==> config.mk <==
export PLATFORM = ihp-sg13g2
export DESIGN_NAME = div_arbiter
export DESIGN_NICKNAME = d
export VERILOG_FILES = /design/src/rtl/div_arbiter.sv
export SDC_FILE = /design/constraint.sdc
export NUM_CORES = 1
export LEC_CHECK = 0
export BUFFER_PORTS_ARGS = -buffer_cell sg13g2_buf_4
export CAP_MARGIN = 20
export CORE_AREA = 20 20 233 236
export CTS_CLUSTER_SIZE = 4
export DETAILED_ROUTE_END_ITERATION = 6
export DIE_AREA = 0 0 253 256
export PLACE_DENSITY = 0.87
export SKIP_CTS_REPAIR_TIMING = 1
export SLEW_MARGIN = 30
export SYNTH_ARGS = -nofsm -noshare
export SYNTH_HDL_FRONTEND = slang
export SYNTH_SLANG_ARGS = --single-unit
==> constraint.sdc <==
create_clock -name clk -period 5.3 [get_ports clk]
set_input_delay 1.06 -clock clk [delete_from_list [all_inputs] [get_ports clk]]
set_output_delay 1.06 -clock clk [all_outputs]
set_load 0.01 [all_outputs]
==> src/rtl/div_arbiter.sv <==
// div_arbiter: round-robin arbiter that lets NUM_REQ requesters share one
// sequential divider. It picks a requester, registers its operands, pulses
// the divider start, waits for div_ready (bounded by TIMEOUT cycles) and
// returns the quotient to the owner with a one-cycle done pulse.
//
// Ports
//   clk            sole clock, rising edge
//   reset          synchronous, active-low reset
//   req            per-requester level request
//   dividendo_in   packed dividends, slice i = [i*BITS +: BITS]
//   divisor_in     packed divisors, same packing
//   grant          one-hot owner of the divider, zero when idle
//   done           one-cycle completion pulse to the owner
//   result         quotient, held until the next done
//   err            high with done when the quotient was forced (x/0 or timeout)
//   div_dividendo  registered dividend to the divider
//   div_divisor    registered divisor to the divider
//   div_reset      active-high one-cycle start pulse to the divider
//   div_result     divider quotient
//   div_ready      divider completion flag
module div_arbiter #(
  parameter int NUM_REQ = 4,
  parameter int BITS    = 60,
  parameter int TIMEOUT = 255
) (
  input  logic                    clk,
  input  logic                    reset,
  input  logic [NUM_REQ-1:0]      req,
  input  logic [NUM_REQ*BITS-1:0] dividendo_in,
  input  logic [NUM_REQ*BITS-1:0] divisor_in,
  output logic [NUM_REQ-1:0]      grant,
  output logic [NUM_REQ-1:0]      done,
  output logic [BITS-1:0]         result,
  output logic                    err,
  output logic [BITS-1:0]         div_dividendo,
  output logic [BITS-1:0]         div_divisor,
  output logic                    div_reset,
  input  logic [BITS-1:0]         div_result,
  input  logic                    div_ready
);

  localparam int IDX_W = (NUM_REQ > 1) ? $clog2(NUM_REQ) : 1;
  localparam int CNT_W = (TIMEOUT > 1) ? $clog2(TIMEOUT + 1) : 1;
  localparam logic [CNT_W-1:0] CNT_LAST = CNT_W'(TIMEOUT - 1);
  localparam logic [IDX_W-1:0] IDX_LAST = IDX_W'(NUM_REQ - 1);

  typedef enum logic [1:0] {
    IDLE     = 2'd0,
    LAUNCH   = 2'd1,
    WAIT_DIV = 2'd2,
    RESPOND  = 2'd3
  } state_e;

  state_e               state_q, state_d;
  logic [IDX_W-1:0]     winner_q, winner_d;
  logic [IDX_W-1:0]     rr_ptr_q, rr_ptr_d;
  logic [CNT_W-1:0]     cnt_q, cnt_d;
  logic                 zero_q, zero_d;
  logic [NUM_REQ-1:0]   grant_q, grant_d;
  logic [NUM_REQ-1:0]   done_q, done_d;
  logic [BITS-1:0]      result_q, result_d;
  logic                 err_q, err_d;
  logic                 div_reset_q, div_reset_d;
  logic [BITS-1:0]      dvd_q, dvd_d;
  logic [BITS-1:0]      dvs_q, dvs_d;

  logic [BITS-1:0]      dvd_s [NUM_REQ];
  logic [BITS-1:0]      dvs_s [NUM_REQ];
  logic [IDX_W-1:0]     pick_s;
  logic [IDX_W-1:0]     cand_s;
  logic                 pick_vld_s;

  for (genvar g = 0; g < NUM_REQ; g++) begin : g_unpack
    assign dvd_s[g] = dividendo_in[g*BITS +: BITS];
    assign dvs_s[g] = divisor_in[g*BITS +: BITS];
  end

  // Round-robin search: first requester at or above rr_ptr, wrapping to 0.
  always_comb begin
    pick_vld_s = 1'b0;
    pick_s     = rr_ptr_q;
    cand_s     = rr_ptr_q;
    for (int k = 0; k < NUM_REQ; k++) begin
      cand_s     = IDX_W'((int'(rr_ptr_q) + k) % NUM_REQ);
      pick_s     = (req[cand_s] && !pick_vld_s) ? cand_s : pick_s;
      pick_vld_s = pick_vld_s | req[cand_s];
    end
  end

  // Next-state and registered-output logic of the arbitration FSM.
  always_comb begin
    state_d     = state_q;
    winner_d    = winner_q;
    rr_ptr_d    = rr_ptr_q;
    cnt_d       = cnt_q;
    zero_d      = zero_q;
    grant_d     = grant_q;
    done_d      = '0;
    result_d    = result_q;
    err_d       = 1'b0;
    div_reset_d = 1'b0;
    dvd_d       = dvd_q;
    dvs_d       = dvs_q;
    case (state_q)
      IDLE: begin
        if (pick_vld_s) begin
          winner_d    = pick_s;
          grant_d     = NUM_REQ'(1'b1) << pick_s;
          dvd_d       = dvd_s[pick_s];
          dvs_d       = dvs_s[pick_s];
          zero_d      = (dvs_s[pick_s] == '0);
          // The divider is never started for a zero divisor.
          div_reset_d = (dvs_s[pick_s] != '0);
          state_d     = LAUNCH;
        end else begin
          state_d = IDLE;
        end
      end
      LAUNCH: begin
        cnt_d = '0;
        // A zero divisor passes through LAUNCH without a start pulse so that
        // its done lands two cycles after the pick.
        if (zero_q) begin
          state_d  = RESPOND;
          done_d   = grant_q;
          result_d = '1;
          err_d    = 1'b1;
        end else begin
          state_d = WAIT_DIV;
        end
      end
      WAIT_DIV: begin
        // cnt_q == 0 marks the first WAIT_DIV cycle, where div_ready is stale.
        if ((cnt_q != '0) && div_ready) begin
          state_d  = RESPOND;
          done_d   = grant_q;
          result_d = div_result;
          err_d    = 1'b0;
        end else if (cnt_q == CNT_LAST) begin
          state_d  = RESPOND;
          done_d   = grant_q;
          result_d = '1;
          err_d    = 1'b1;
        end else begin
          cnt_d = cnt_q + CNT_W'(1'b1);
        end
      end
      RESPOND: begin
        grant_d  = '0;
        rr_ptr_d = (winner_q == IDX_LAST) ? '0 : winner_q + IDX_W'(1'b1);
        state_d  = IDLE;
      end
      default: begin
        grant_d = '0;
        state_d = IDLE;
      end
    endcase
  end

  // State and output registers with synchronous active-low reset.
  always_ff @(posedge clk) begin
    if (!reset) begin
      state_q     <= IDLE;
      winner_q    <= '0;
      rr_ptr_q    <= '0;
      cnt_q       <= '0;
      zero_q      <= 1'b0;
      grant_q     <= '0;
      done_q      <= '0;
      result_q    <= '0;
      err_q       <= 1'b0;
      div_reset_q <= 1'b0;
      dvd_q       <= '0;
      dvs_q       <= '0;
    end else begin
      state_q     <= state_d;
      winner_q    <= winner_d;
      rr_ptr_q    <= rr_ptr_d;
      cnt_q       <= cnt_d;
      zero_q      <= zero_d;
      grant_q     <= grant_d;
      done_q      <= done_d;
      result_q    <= result_d;
      err_q       <= err_d;
      div_reset_q <= div_reset_d;
      dvd_q       <= dvd_d;
      dvs_q       <= dvs_d;
    end
  end

  assign grant         = grant_q;
  assign done          = done_q;
  assign result        = result_q;
  assign err           = err_q;
  assign div_reset     = div_reset_q;
  assign div_dividendo = dvd_q;
  assign div_divisor   = dvs_q;

endmodule

# Word level (Yosys, flattened, before mapping)

Index checks and enable logic that the tools add are counted.

Bits in registers: 205
Bits of input ports: 547

$add $sub $neg: 5
$lt $le $gt $ge: 5
Eq/ne operators: 10
Shift-type cells: 1
Multiplexer cells: 40
Bitwise gates (word level): 4
Reductions and logical operators: 18

Operators with widths:

| cell                                               | number |
|---|---|
| two-way mux 60 bit                                 | 7 |
| binary-select mux 60 bit (select 2 bit)            | 2 |
| case mux 60 bit (2 select lines)                   | 1 |
| zero test 60 bit                                   | 1 |
| nonzero test 60 bit                                | 1 |
| two-way mux 4 bit                                  | 4 |
| two-way mux 8 bit                                  | 2 |
| case mux 4 bit (2 select lines)                    | 2 |
| case mux 8 bit (2 select lines)                    | 1 |
| < comparator 2 x 3 -> 1 bit, second input constant | 4 |
| two-way mux 2 bit                                  | 6 |
| two-way mux 1 bit                                  | 9 |
| AND reduction 3 bit                                | 3 |
| adder 8 x 1 -> 8 bit, second input constant        | 1 |
| binary-select mux 1 bit (select 2 bit)             | 4 |
| == test 8 bit, second input constant               | 1 |
| inequality test 2 bit, second input constant       | 4 |
| case mux 2 bit (4 select lines)                    | 1 |
| nonzero test 8 bit                                 | 1 |
| == test 2 bit, second input constant               | 3 |
| adder 2 x 1 -> 2 bit, second input constant        | 2 |
| adder 2 bit, second input constant                 | 2 |
| logical AND 1 bit                                  | 4 |
| AND reduction 2 bit                                | 2 |
| 10 further kinds                                   | 15 |

# Depth between registers and ports, before layout

Gate-level depths: netlist of run 1.

Word-level depth: 13
Depth in mapped cells: 10
Depth with buffers taken out: 8

# Worst setup path before layout of run 1

No wires, ideal clock.

Path kind: input to register
Start: in req[2]
End: reg zero_q
Library setup time: 0.117 ns
Arrival: 2.393 ns
Required time: 5.183 ns
Slack: 2.790 ns
Cell stages on the path: 10
Buffers on the path: 2
Path through: or2_1 nor2b_1 or4_1 buf_8 buf_8 mux4_1 nor4_2 nand4_1 nor4_2 a21o_1

Word-level cells in the longest chain between the ends: 12
Elaborated cells on any way between the ends: 26
Classes of those cells: mux (14); bitwise (4); reduce/logical (8)

RTL lines:

| item                                                             | line   | RTL |
|---|---|---|
| start: declaration                                               | 28     | `input logic [NUM_REQ-1:0] req,` |
| binary-select mux 1 bit (select 2 bit), on equally long branches | 86, 85 |  |
| two-way mux 1 bit, on equally long branches                      | 86, 85 |  |
| zero test 1 bit or bitwise OR 1 bit (tied branches)              | 85, 86 |  |
| logical AND 1 bit (tied with other cells)                        | 85     | `pick_s = (req[cand_s] && !pick_vld_s) ? cand_s : pick_s;` |
| two-way mux 2 bit (tied with other cells)                        | 85     |  |
| two-way mux 2 bit or logical AND 1 bit (tied branches)           | 85     |  |
| two-way mux 2 bit                                                | 85     |  |
| inverter 2 -> 3 bit (not written as such)                        | 111    | `zero_d = (dvs_s[pick_s] == '0);` |
| binary-select mux 60 bit (select 2 bit)                          | 111    |  |
| two-way mux 60 bit (not written as such) (2 in a row)            | 111    |  |
| zero test 60 bit                                                 | 111    |  |
| end signal: assignment                                           | 180    | `zero_q <= zero_d;` |
| end: declaration                                                 | 58     | `logic zero_q, zero_d;` |

Several ways; a longest one is shown, not always the timed one. The select of a mux whose other input is x is not followed.
A chain may end at the register's enable or synchronous reset.

# Final worst setup path of run 1

Start: in req[3]
End: reg dvd_q[33] (netlist: div_dividendo[33])

Word-level cells in the longest chain between the ends: 11
Elaborated cells on any way between the ends: 25
Classes of those cells: mux (14); bitwise (4); reduce/logical (7)

RTL lines:

| item                                                             | line   | RTL |
|---|---|---|
| binary-select mux 1 bit (select 2 bit), on equally long branches | 86, 85 |  |
| two-way mux 1 bit, on equally long branches                      | 86, 85 |  |
| zero test 1 bit or bitwise OR 1 bit (tied branches)              | 85, 86 |  |
| logical AND 1 bit (tied with other cells)                        | 85     |  |
| two-way mux 2 bit (tied with other cells)                        | 85     |  |
| two-way mux 2 bit or logical AND 1 bit (tied branches)           | 85     |  |
| two-way mux 2 bit                                                | 85     |  |
| inverter 2 -> 3 bit (not written as such)                        | 109    | `dvd_d = dvd_s[pick_s];` |
| binary-select mux 60 bit (select 2 bit)                          | 109    |  |
| two-way mux 60 bit (not written as such) (2 in a row)            | 109    |  |
| end signal: assignment                                           | 186    | `dvd_q <= dvd_d;` |
| end: declaration                                                 | 64     | `logic [BITS-1:0] dvd_q, dvd_d;` |

Several ways; a longest one is shown, not always the timed one. The select of a mux whose other input is x is not followed.

==> run metrics, run 1 <==
crit end category flip-flop; Hold Crit Start grant[2]; # IOs 737; TritonCTS clock tree built; status completed; Mean Syn Cell Area slightly below 20 µm²; Final Hold Vio Count 0; power per cell area 154.3 mW/mm²; Layout area overhead 71.47%; chip width 253 µm; drt total wl ~86 mm; Bufs on Longest Clock Path 3; R2R Path Start rr_ptr_q[1]; total power ~5.6 mW; HPWL after detailed placement approximately 74 mm; Metal4 wire length 4.534 mm; root buf cell buf_8; Tmin final 3.544 ns; global-route wire length before repair 118.5 mm; Synth top area share 47.74%; Final Cycle Share 66.87%; Avg WL per Cell 40.20 µm; main combinational cell family by area after synthesis multiplexers; number of global-route vias before repair 13350; n_diodes 0; max_cap viols 0; H-tree levels 3; multiplexer share of the synthesized area 21.74%; CTS Buf Count approximately 60; max-fanout violation count 0; Syn. warnings 1; Sink Count 205; largest net degree at the start of global routing 9; Data arrival, critical path 3.73 ns; Seq. cell area ~0.010 mm²; post-synthesis xor/xnor area fraction 0.5521%; Min-Delay Path Depth 1; Slew headroom 56.03%; DRC 0; effective utilization at floorplan a little under half; critical path peak fanout 8; prevailing post-synth register cell dfrbpq_1; vias post-DR 12700; Metal3 routed WL between 30 and 40 mm; area leader, netlist dfrbpq_1; share of cells above drive strength 1 37.99%; post-synthesis simple-gate area fraction 12.92%; Layout Utilization 80.13%; DR pass1 iterations 5; synth unique cells 29; WHS 0.2841 ns; RR Endpoint div_dividendo[33]; area of the multi-input gates 0.009785 mm²; Static Leakage 961.0 nW; setup repair after global routing missed its margin false; Clock Latency Late Sink 0.32 ns; non-filler cells, final 2135; dpl cells 2068; worst vdd ir 2566 µV; core area between 0.04 and 0.05 mm²; Max Clk Rate about 280 MHz; flops & latches, synth 205; Mapped Cells 1093; Detail Route Antenna Nets 0; via-per-instance ratio 5.948; clk slew on worst S/H paths 0.02 ns; initial DRC count 911; Seq/Total Area, Yosys a little under half; Post-Synthesis Cell Area 0.02103 mm²; Critical Path Start Type input port; Setup-failing EPs final 0; Clock Skews 0.006797 ns; CP required 5.49 ns; Buffers on Ports around 740; Pins Over Slew Limit 0; total gr overflow 0; fillers between 1500 and 2000; Worst Tran Pin Value 1.103 ns; total die area between 0.06 and 0.07 mm²; antenna violations before repair 0; top post-synthesis cells by area dfrbpq_1 48%, mux4_1 22%, nand2_1 8.7%; Layout Nets between 2000 and 3000; worst reg2reg setup slack 2.27 ns; Metal2 wire length ~43 mm; R2R depth 10; row count 56; overall die height 256 µm; setup tns final 0 ns; Min-Delay Endpoint done[2]; Crit Path Class in2reg; Tapcells 0; complex-gate fraction of the synthesized area 11.31%; GP Congestion just over 0.7; GRT Total Usage 16.99%; Hold Path Class reg2reg
==> through the flow <==
step	setup slack (ns)	instance area (µm²)
floorplan	2.790	22510
global placement	1.644	33300
detailed placement	1.530	33300
CTS	1.774	36070
global route	1.614	36070
finish	1.756	36070
==> worst max path at each step <==
stage          startpoint                 to  slack [ns]  depth (start not counted)
6_report           req[3]  div_dividendo[33]        1.76                         11
5_1_grt            req[3]  div_dividendo[45]        1.61                         11
4_1_cts            req[3]  div_dividendo[33]        1.77                         11
3_5_place_dp       req[3]  div_dividendo[33]        1.53                         11
3_3_place_gp       req[3]  div_dividendo[33]        1.64                         11
2_1_floorplan      req[2]             zero_q        2.79                         10
==> per-layer routing <==
layer / part of all wire, % / track usage (%) / vias up
Metal1: - / - / 6057
Metal2: 50 / 41.11 / 6111
Metal3: 45 / 27.04 / 524
Metal4: 5.3 / 1.525 / 6
Metal5: 0.13 / 0 / -
==> registers in the layout (all words and copies together) (netlist names) <==
| register | count |
|---|---|
| div_dividendo | 60 |
| err | 1 |
| state_q | 2 |
| result | 60 |
| grant | 4 |
| div_reset | 1 |
| winner_q | 2 |
| zero_q | 1 |
| rr_ptr_q | 2 |
| cnt_q | 8 |
| done | 4 |
| div_divisor | 60 |
==> cells in the mapped netlist (4+ instances only) <==
library cell,n
a21oi_1,195
and2_1,6
buf_1,70
buf_2,13
buf_4,7
buf_8,5
dfrbpq_1,205
inv_1,65
mux4_1,120
nand2_1,251
nand2b_1,7
nand3_1,11
nand3b_1,4
nand4_1,5
nor2_1,18
nor2b_1,7
nor3_1,4
nor4_1,13
nor4_2,6
o21ai_1,62
xnor2_1,4
xor2_1,4
==> power by group <==
group | internal, mW | switching (mW) | total [mW]
registers | 2.26 | 0.0527 | 2.32
clock network | 1.64 | 0.612 | 2.26
logic | 0.545 | 0.447 | 0.992
total | 4.45 | 1.11 | 5.56
==> layout by cell type, fill, tap and decap left out, types with 56 or more instances in the layout <==
cell,instances
buf_16,56
nand2_1,251
tiehi,205
inv_1,66
dfrbpq_1,205
buf_1,127
buf_4,736
o21ai_1,62
a21oi_1,195
mux4_1,120
==> final cells by class <==
cell class	instances	area share [%]
repair buffers	866	32.25
flip-flops and latches	205	27.84
multi-input cells	727	27.13
clock buffers	65	7.632
tie cells	205	4.125
inverters	65	0.9810
clock inverters	2	0.03521
==> logic make-up (layout without fill, tap and decap cells) <==
| logic type | count (synthesis) | in the layout |
|---|---|---|
| muxes | 120 | 120 |
| other | 1 | 205 |
| and+or+nand+nor | 338 | 338 |
| buffers and inverters | 160 | 998 |
| xor gates and xnor gates | 8 | 8 |
| DFF | 205 | 205 |
| AOI/OAI and AO/OA | 261 | 261 |
==> critical path: stages <==
cell and delay [ns]:
buf_4 0.06, nor3_1 0.10, nor3_1 0.07, nor3_1 0.85, buf_2 0.40, buf_2 0.22
buf_2 0.22, buf_1 0.31, mux4_1 0.31, nand2_1 0.05, a21oi_1 0.06
Note: power is estimated with default switching activity, not from simulation.
==> inputs of run 2 (changes only) <==
--- a/config.mk
+++ b/config.mk
@@ -5,13 +5,14 @@
 export SDC_FILE = /design/constraint.sdc
 export NUM_CORES = 1
 export LEC_CHECK = 0
+export ABC_AREA = 1
 export BUFFER_PORTS_ARGS = -buffer_cell sg13g2_buf_4
 export CAP_MARGIN = 20
-export CORE_AREA = 20 20 233 236
+export CORE_MARGIN = 20
+export CORE_UTILIZATION = 42
 export CTS_CLUSTER_SIZE = 4
 export DETAILED_ROUTE_END_ITERATION = 6
-export DIE_AREA = 0 0 253 256
-export PLACE_DENSITY = 0.87
+export PLACE_DENSITY = 0.82
 export SKIP_CTS_REPAIR_TIMING = 1
 export SLEW_MARGIN = 30
 export SYNTH_ARGS = -nofsm -noshare
==> constraint.sdc (replaced) <==
create_clock -name clk -period 3.2 [get_ports clk]
set_input_delay 0.64 -clock clk [delete_from_list [all_inputs] [get_ports clk]]
set_output_delay 0.64 -clock clk [all_outputs]
set_load 0.01 [all_outputs]
==> run 2 against run 1 <==
- sequential power grew 98%
- clock skew grew 0.0039 ns
- design area grew 1.8%
- combinational power grew to 5.4 times the previous value
- critical path depth grew 15
- sequential share of layout area shrank 0.50 points
- worst hold slack gained 0.00077 ns
- clock-buffer cell count is the same
- synthesized cell count grew 42%
- utilization shrank 7.1 points
- sequential cell count is the same
- register-to-register slack lost 2.1 ns
- critical path type is now reg2reg
- largest power group is now combinational logic
==> run metrics, run 2 <==
worst reg2reg setup slack 0.21 ns; number of global-route vias before repair 15250; row count 59; total power 13.74 mW; combinational share of power about two fifths; status completed; crit end category flip-flop; drt total wl 90.53 mm; Metal3 routed WL 44.60 mm; Data arrival, critical path between 3 and 4 ns; Final Cell Area 0.03673 mm²; Sink Count 205; clk slew on worst S/H paths 0.02 ns; Layout Nets between 3000 and 4000; Detail Route Antenna Nets 0; vias post-DR roughly 15000; Clock Latency Late Sink 0.32 ns; Pins Over Slew Limit 0; Mean Syn Cell Area between 10 and 15 µm²; DP Worst Slack -0.02195 ns; prevailing post-synth register cell dfrbpq_1; Max Clk Rate 334.5 MHz; root buf cell buf_8; area leader, netlist dfrbpq_1; Tmin final 2.990 ns; core area 0.05031 mm²; Clock power frac 27.3%; antenna violations before repair 0; overall die height 266.0 µm; n_diodes 0; Hold Path Class reg2reg; dpl cells 2569; DRC 0; crit path to zero_q; R2R Path Start rr_ptr_q[0]; Layout Utilization 73.01%; fillers ~2300; Sequential Power Share 33.5%; setup ws final 0.2103 ns; flops & latches, synth 205; total die area 0.07073 mm²; WHS 0.2849 ns; most frequent cells in the layout 740 x buf_4, 492 x nand2_1, 205 x dfrbpq_1, 205 x tiehi, 168 x buf_1; commonest non-fill, non-tap cell in the layout buf_4; Final Cycle Share 93.43%; top-count cell post-synth nand2_1; Metal2 wire length 41.12 mm; GP Congestion 0.7025; Seq. cell area 0.01004 mm²; CP required about 3.4 ns; Tapcells 0; share of cells above drive strength 1 32.25%; Critical Path Start Type flip-flop; HPWL after detailed placement between 70 and 80 mm; Synth top area share 46.84%; Metal4 wire length about 4.7 mm; max_cap viols 0; Syn. warnings 1; top post-synthesis cells by area dfrbpq_1 47%, nand2_1 17%, o21ai_1 6.1%; Internal Power 9.237 mW; sw frac 32.78%; synth unique cells 28; Slew headroom 80.12%; Seq/Total Area, Yosys 46.84%; Bufs on Longest Clock Path 3; Crit Path Class reg2reg; DR pass1 iterations 5; largest net degree at the start of global routing 9; H-tree levels 3; RR Endpoint zero_q; max-fanout violation count 0; # IOs 737; global-route wire length before repair 126.2 mm; TritonCTS clock tree built; Worst Tran Pin Value between 0.4 and 0.5 ns; Worst Setup SP rr_ptr_q[0]; Avg WL per Cell 34.30 µm; Setup-failing EPs final 0; switching power 4.505 mW; list of most frequent post-synthesis cells 492 x nand2_1, 205 x dfrbpq_1, 161 x inv_1, 144 x o21ai_1, 120 x a22oi_1; via-per-instance ratio between 5 and 6; GRT Total Usage 16.39%; R2R depth 26; critical path peak fanout 8; Final Hold Vio Count 0; total gr overflow 0; power per cell area 374.2 mW/mm²; effective utilization at floorplan 42.62%; Mapped Cells 1556; initial DRC count 1178; Post-Synthesis Cell Area 0.02144 mm²; Buffers on Ports 736; CTS Buf Count slightly above 60; Clock Skews around 0.011 ns; area of the multi-input gates 0.009417 mm²; Layout area overhead 71.29%; Static Leakage 1201 nW; Post-DP Area 0.03393 mm²; chip width 266.0 µm; non-filler cells, final 2639; setup tns final 0 ns; worst vdd ir 12430 µV
-- run 2: routing by layer --
metal	part of all wire (%)	GRT usage [%]	vias to the layer above
Metal5	0.096	0	-
Metal4	5.2	0.4183	12
Metal3	49	28.69	646
Metal2	45	37.29	6886
Metal1	-	-	7271
-- run 2: how the worst min path moves through the flow --
stage	from	to	depth (start not counted)	slack, ns
after floorplan	zero_q	zero_q	2	0.27
after global placement	div_dividendo[46]	div_dividendo[46]	2	0.28
after detailed placement	div_divisor[4]	div_divisor[4]	2	0.28
after CTS	div_divisor[4]	div_divisor[4]	2	0.29
after global routing	div_dividendo[55]	div_dividendo[55]	2	0.30
final	div_dividendo[46]	div_dividendo[46]	2	0.28
-- run 2: layout make-up --
cell class                 count  area share [%]
multi-input combinational   1079           25.64
tie                          205           4.050
sequential                   205           27.34
timing repair buffer         921           33.04
clock inverter                 2         0.03458
clock buffer                  65           7.493
inverter                     162           2.406
-- run 2: logic make-up (layout without fill, tap and decap cells) --
kind of cell	after synthesis	in the layout	share of synthesized area, %
AND/OR/NAND/NOR	742	742	26.97
AO/OA/AOI/OAI	331	331	16.52
buffers and inverters	271	1150	9.224
flip-flops	205	205	46.84
XOR/XNOR	6	6	0.4062
other	1	205	0.03385
-- run 2: power by group through the flow --
stage | logic, mW | registers [mW] | clock network [mW]
3_5_place_dp | 5.26 | 4.62 | 0
2_1_floorplan | 2.80 | 4.64 | 0
6_report | 5.39 | 4.60 | 3.75
3_3_place_gp | 5.15 | 4.60 | 0
5_1_grt | 5.86 | 4.64 | 3.87
4_1_cts | 5.29 | 4.60 | 3.77
-- run 2: worst max-delay path, stage by stage, from the launching register on --
cell and delay (ns):
dfrbpq_1 0.23, buf_2 0.16, xnor2_1 0.14, buf_2 0.13
nand2_1 0.06, nand2_2 0.06, nand3_1 0.13, nand3_1 0.10
nand3_1 0.09, nand2_1 0.04, buf_2 0.12, nor2_1 0.13
buf_8 0.11, buf_1 0.19, buf_1 0.18, buf_1 0.10
nand2_1 0.04, nand2_1 0.09, nor2_1 0.16, nand2_1 0.10
nor2_1 0.07, nand2_1 0.08, nor2_2 0.09, nand2_1 0.08
nor2_2 0.08, nand2_1 0.06, nand2_1 0.03
==> inputs of run 3 (changes only) <==
--- a/config.mk
+++ b/config.mk
@@ -6,13 +6,13 @@
 export NUM_CORES = 1
 export LEC_CHECK = 0
 export ABC_AREA = 1
-export BUFFER_PORTS_ARGS = -buffer_cell sg13g2_buf_4
 export CAP_MARGIN = 20
-export CORE_MARGIN = 20
-export CORE_UTILIZATION = 42
+export CORE_AREA = 20 20 233 236
 export CTS_CLUSTER_SIZE = 4
 export DETAILED_ROUTE_END_ITERATION = 6
-export PLACE_DENSITY = 0.82
+export DIE_AREA = 0 0 253 256
+export DONT_BUFFER_PORTS = 1
+export PLACE_DENSITY = 0.71
 export SKIP_CTS_REPAIR_TIMING = 1
 export SLEW_MARGIN = 30
 export SYNTH_ARGS = -nofsm -noshare
==> run 3 against run 2 <==
- non-clock buffer count fell by 752
- routed wire length fell by 23%
- largest cell class is now registers
- cell count fell by 28%
- sequential power rose by 6.5%
- sequential cell count did not move
- sequential share of layout area rose by 11 points
- highest routed layer unchanged
- clock-buffer cell count did not move
- design area fell by 29%
- first-iteration DRC count fell by 29%
- die area fell by 8.4%
- utilization fell by 15 points
- clock power barely moved
==> run metrics, run 3 (same netlist as run 2, synthesis figures left out) <==
status completed; overall die height about 260 µm; R2R depth 17; commonest non-fill, non-tap cell in the layout nand2_1; row count 56; worst vdd ir 20750 µV; Detail Route Antenna Nets 0; GP Congestion 0.7624; Layout area overhead 20.80%; antenna violations before repair 0; max-fanout violation count 0; largest net degree at the start of global routing 9; DR pass1 iterations 5; Worst Tran Pin Value 0.5121 ns; Bufs on Longest Clock Path 3; R2R Path Start rr_ptr_q[0]; Final Cycle Share 91.71%; TritonCTS clock tree built; Pins Over Slew Limit 0; total gr overflow 0; Tmin final 2.935 ns; Min-Delay Path Depth 1; CTS Buf Count 61; Hold Crit Start winner_q[0]; n_diodes 0; Critical Path Start Type flip-flop; Setup-failing EPs final 0; via-per-instance ratio 6.282; Final Hold Vio Count 0; DP Worst Slack approximately 0.11 ns; CP required ~3.4 ns; RR Endpoint div_dividendo[54]; max_cap viols 0; Sink Count 205; Clock Skews 0.01007 ns; initial DRC count 832; chip width 253 µm; power per cell area 481.8 mW/mm²; effective utilization at floorplan 47.64%; root buf cell buf_8; Crit Path Class reg2reg; GRT Total Usage about 14%; global-route wire length before repair 97.82 mm; Slew headroom about 80%; non-filler cells, final 1887; setup tns final 0 ns; drt total wl 70.15 mm; worst reg2reg setup slack 0.27 ns; Buffers on Ports 0; DRC 0; H-tree levels 3; share of cells above drive strength 1 just over 6%; Layout Nets 2430; Tapcells 0; Static Leakage 1336 nW; Clock Latency Late Sink 0.32 ns; HPWL after detailed placement 61.08 mm; # IOs ~740; critical path peak fanout 8; clk slew on worst S/H paths 0.02 ns; Hold Path Class reg2reg; setup repair after global routing missed its margin false; most frequent cells in the layout 492 x nand2_1, 205 x dfrbpq_1, 205 x tiehi, 162 x inv_1, 153 x buf_1; Max Clk Rate 340.7 MHz; total die area between 0.06 and 0.07 mm²; Data arrival, critical path between 3 and 4 ns; vias post-DR about 12000; core area 0.04501 mm²; dpl cells 1817; Min-Delay Endpoint rr_ptr_q[0]; number of global-route vias before repair 11650; setup ws final 0.2653 ns; crit end category flip-flop; Avg WL per Cell 37.17 µm
[run 3: cell count changes in the layout (fill, tap and decap cells not counted), sizes merged]
| cell | before | now |
|---|---|---|
| buf | 986 | 234 |
[run 3: worst max-delay path by stage]
| stage | startpoint | cells past startpoint | end | slack, ns |
|---|---|---|---|---|
| 6_report | rr_ptr_q[0] | 17 | div_dividendo[54] | 0.27 |
| 5_1_grt | rr_ptr_q[0] | 17 | div_dividendo[35] | 0.04 |
| 4_1_cts | rr_ptr_q[0] | 17 | div_dividendo[35] | 0.19 |
| 3_5_place_dp | req[3] | 17 | div_dividendo[35] | 0.11 |
| 3_3_place_gp | req[3] | 17 | div_dividendo[35] | 0.24 |
| 2_1_floorplan | req[3] | 23 | zero_q | 0.95 |
[run 3: metal layers]
layer	track usage, %	vias to the layer above	part of all wire [%]	wire [µm]
Metal3	23.18	481	48	33610
Metal1	-	5755	-	-
Metal5	0.4610	-	0.89	621
Metal4	1.050	20	5.6	3950
Metal2	30.75	5598	46	31970
[run 3: critical path, cell delays in order, from the launching register on]
cell and delay [ns]:
dfrbpq_1 0.21, buf_2 0.16, xnor2_1 0.16, buf_1 0.11
o21ai_1 0.13, nand3_1 0.20, nand3_1 0.09, nand2_1 0.22
nor2_1 0.20, buf_8 0.14, buf_1 0.15, buf_1 0.18
buf_2 0.15, buf_1 0.19, buf_1 0.19, a22oi_1 0.11
and2_1 0.11, o21ai_1 0.10
[run 3: metrics by stage]
stage,util (%),total power [mW],hold slack [ns],instance area (µm²)
finish,57.55,12.48,0.2944,25900
global route,57.55,13.09,0.3112,25900
CTS,57.49,12.46,0.2957,25880
detailed placement,51.35,8.722,0.2915,23110
global placement,51.35,8.631,0.2903,23110
floorplan,-,7.438,0.2715,22920
[run 3: power by group]
part	internal [mW]	total [mW]	switching, mW
Sequential	4.35	4.90	0.550
Combinational	1.33	3.85	2.52
Clock	2.72	3.73	1.00
[run 3: layout make-up]
| class | count | area (µm²) |
|---|---|---|
| clock buffers | 65 | 2752 |
| flip-flops and latches | 205 | 10040 |
| multi-input cells | 1079 | 9420 |
| inverters | 162 | 883.6 |
| repair buffers | 169 | 1305 |
| clock inverters | 2 | 12.70 |
| fillers | 2483 | 19110 |
| tie cells | 205 | 1488 |
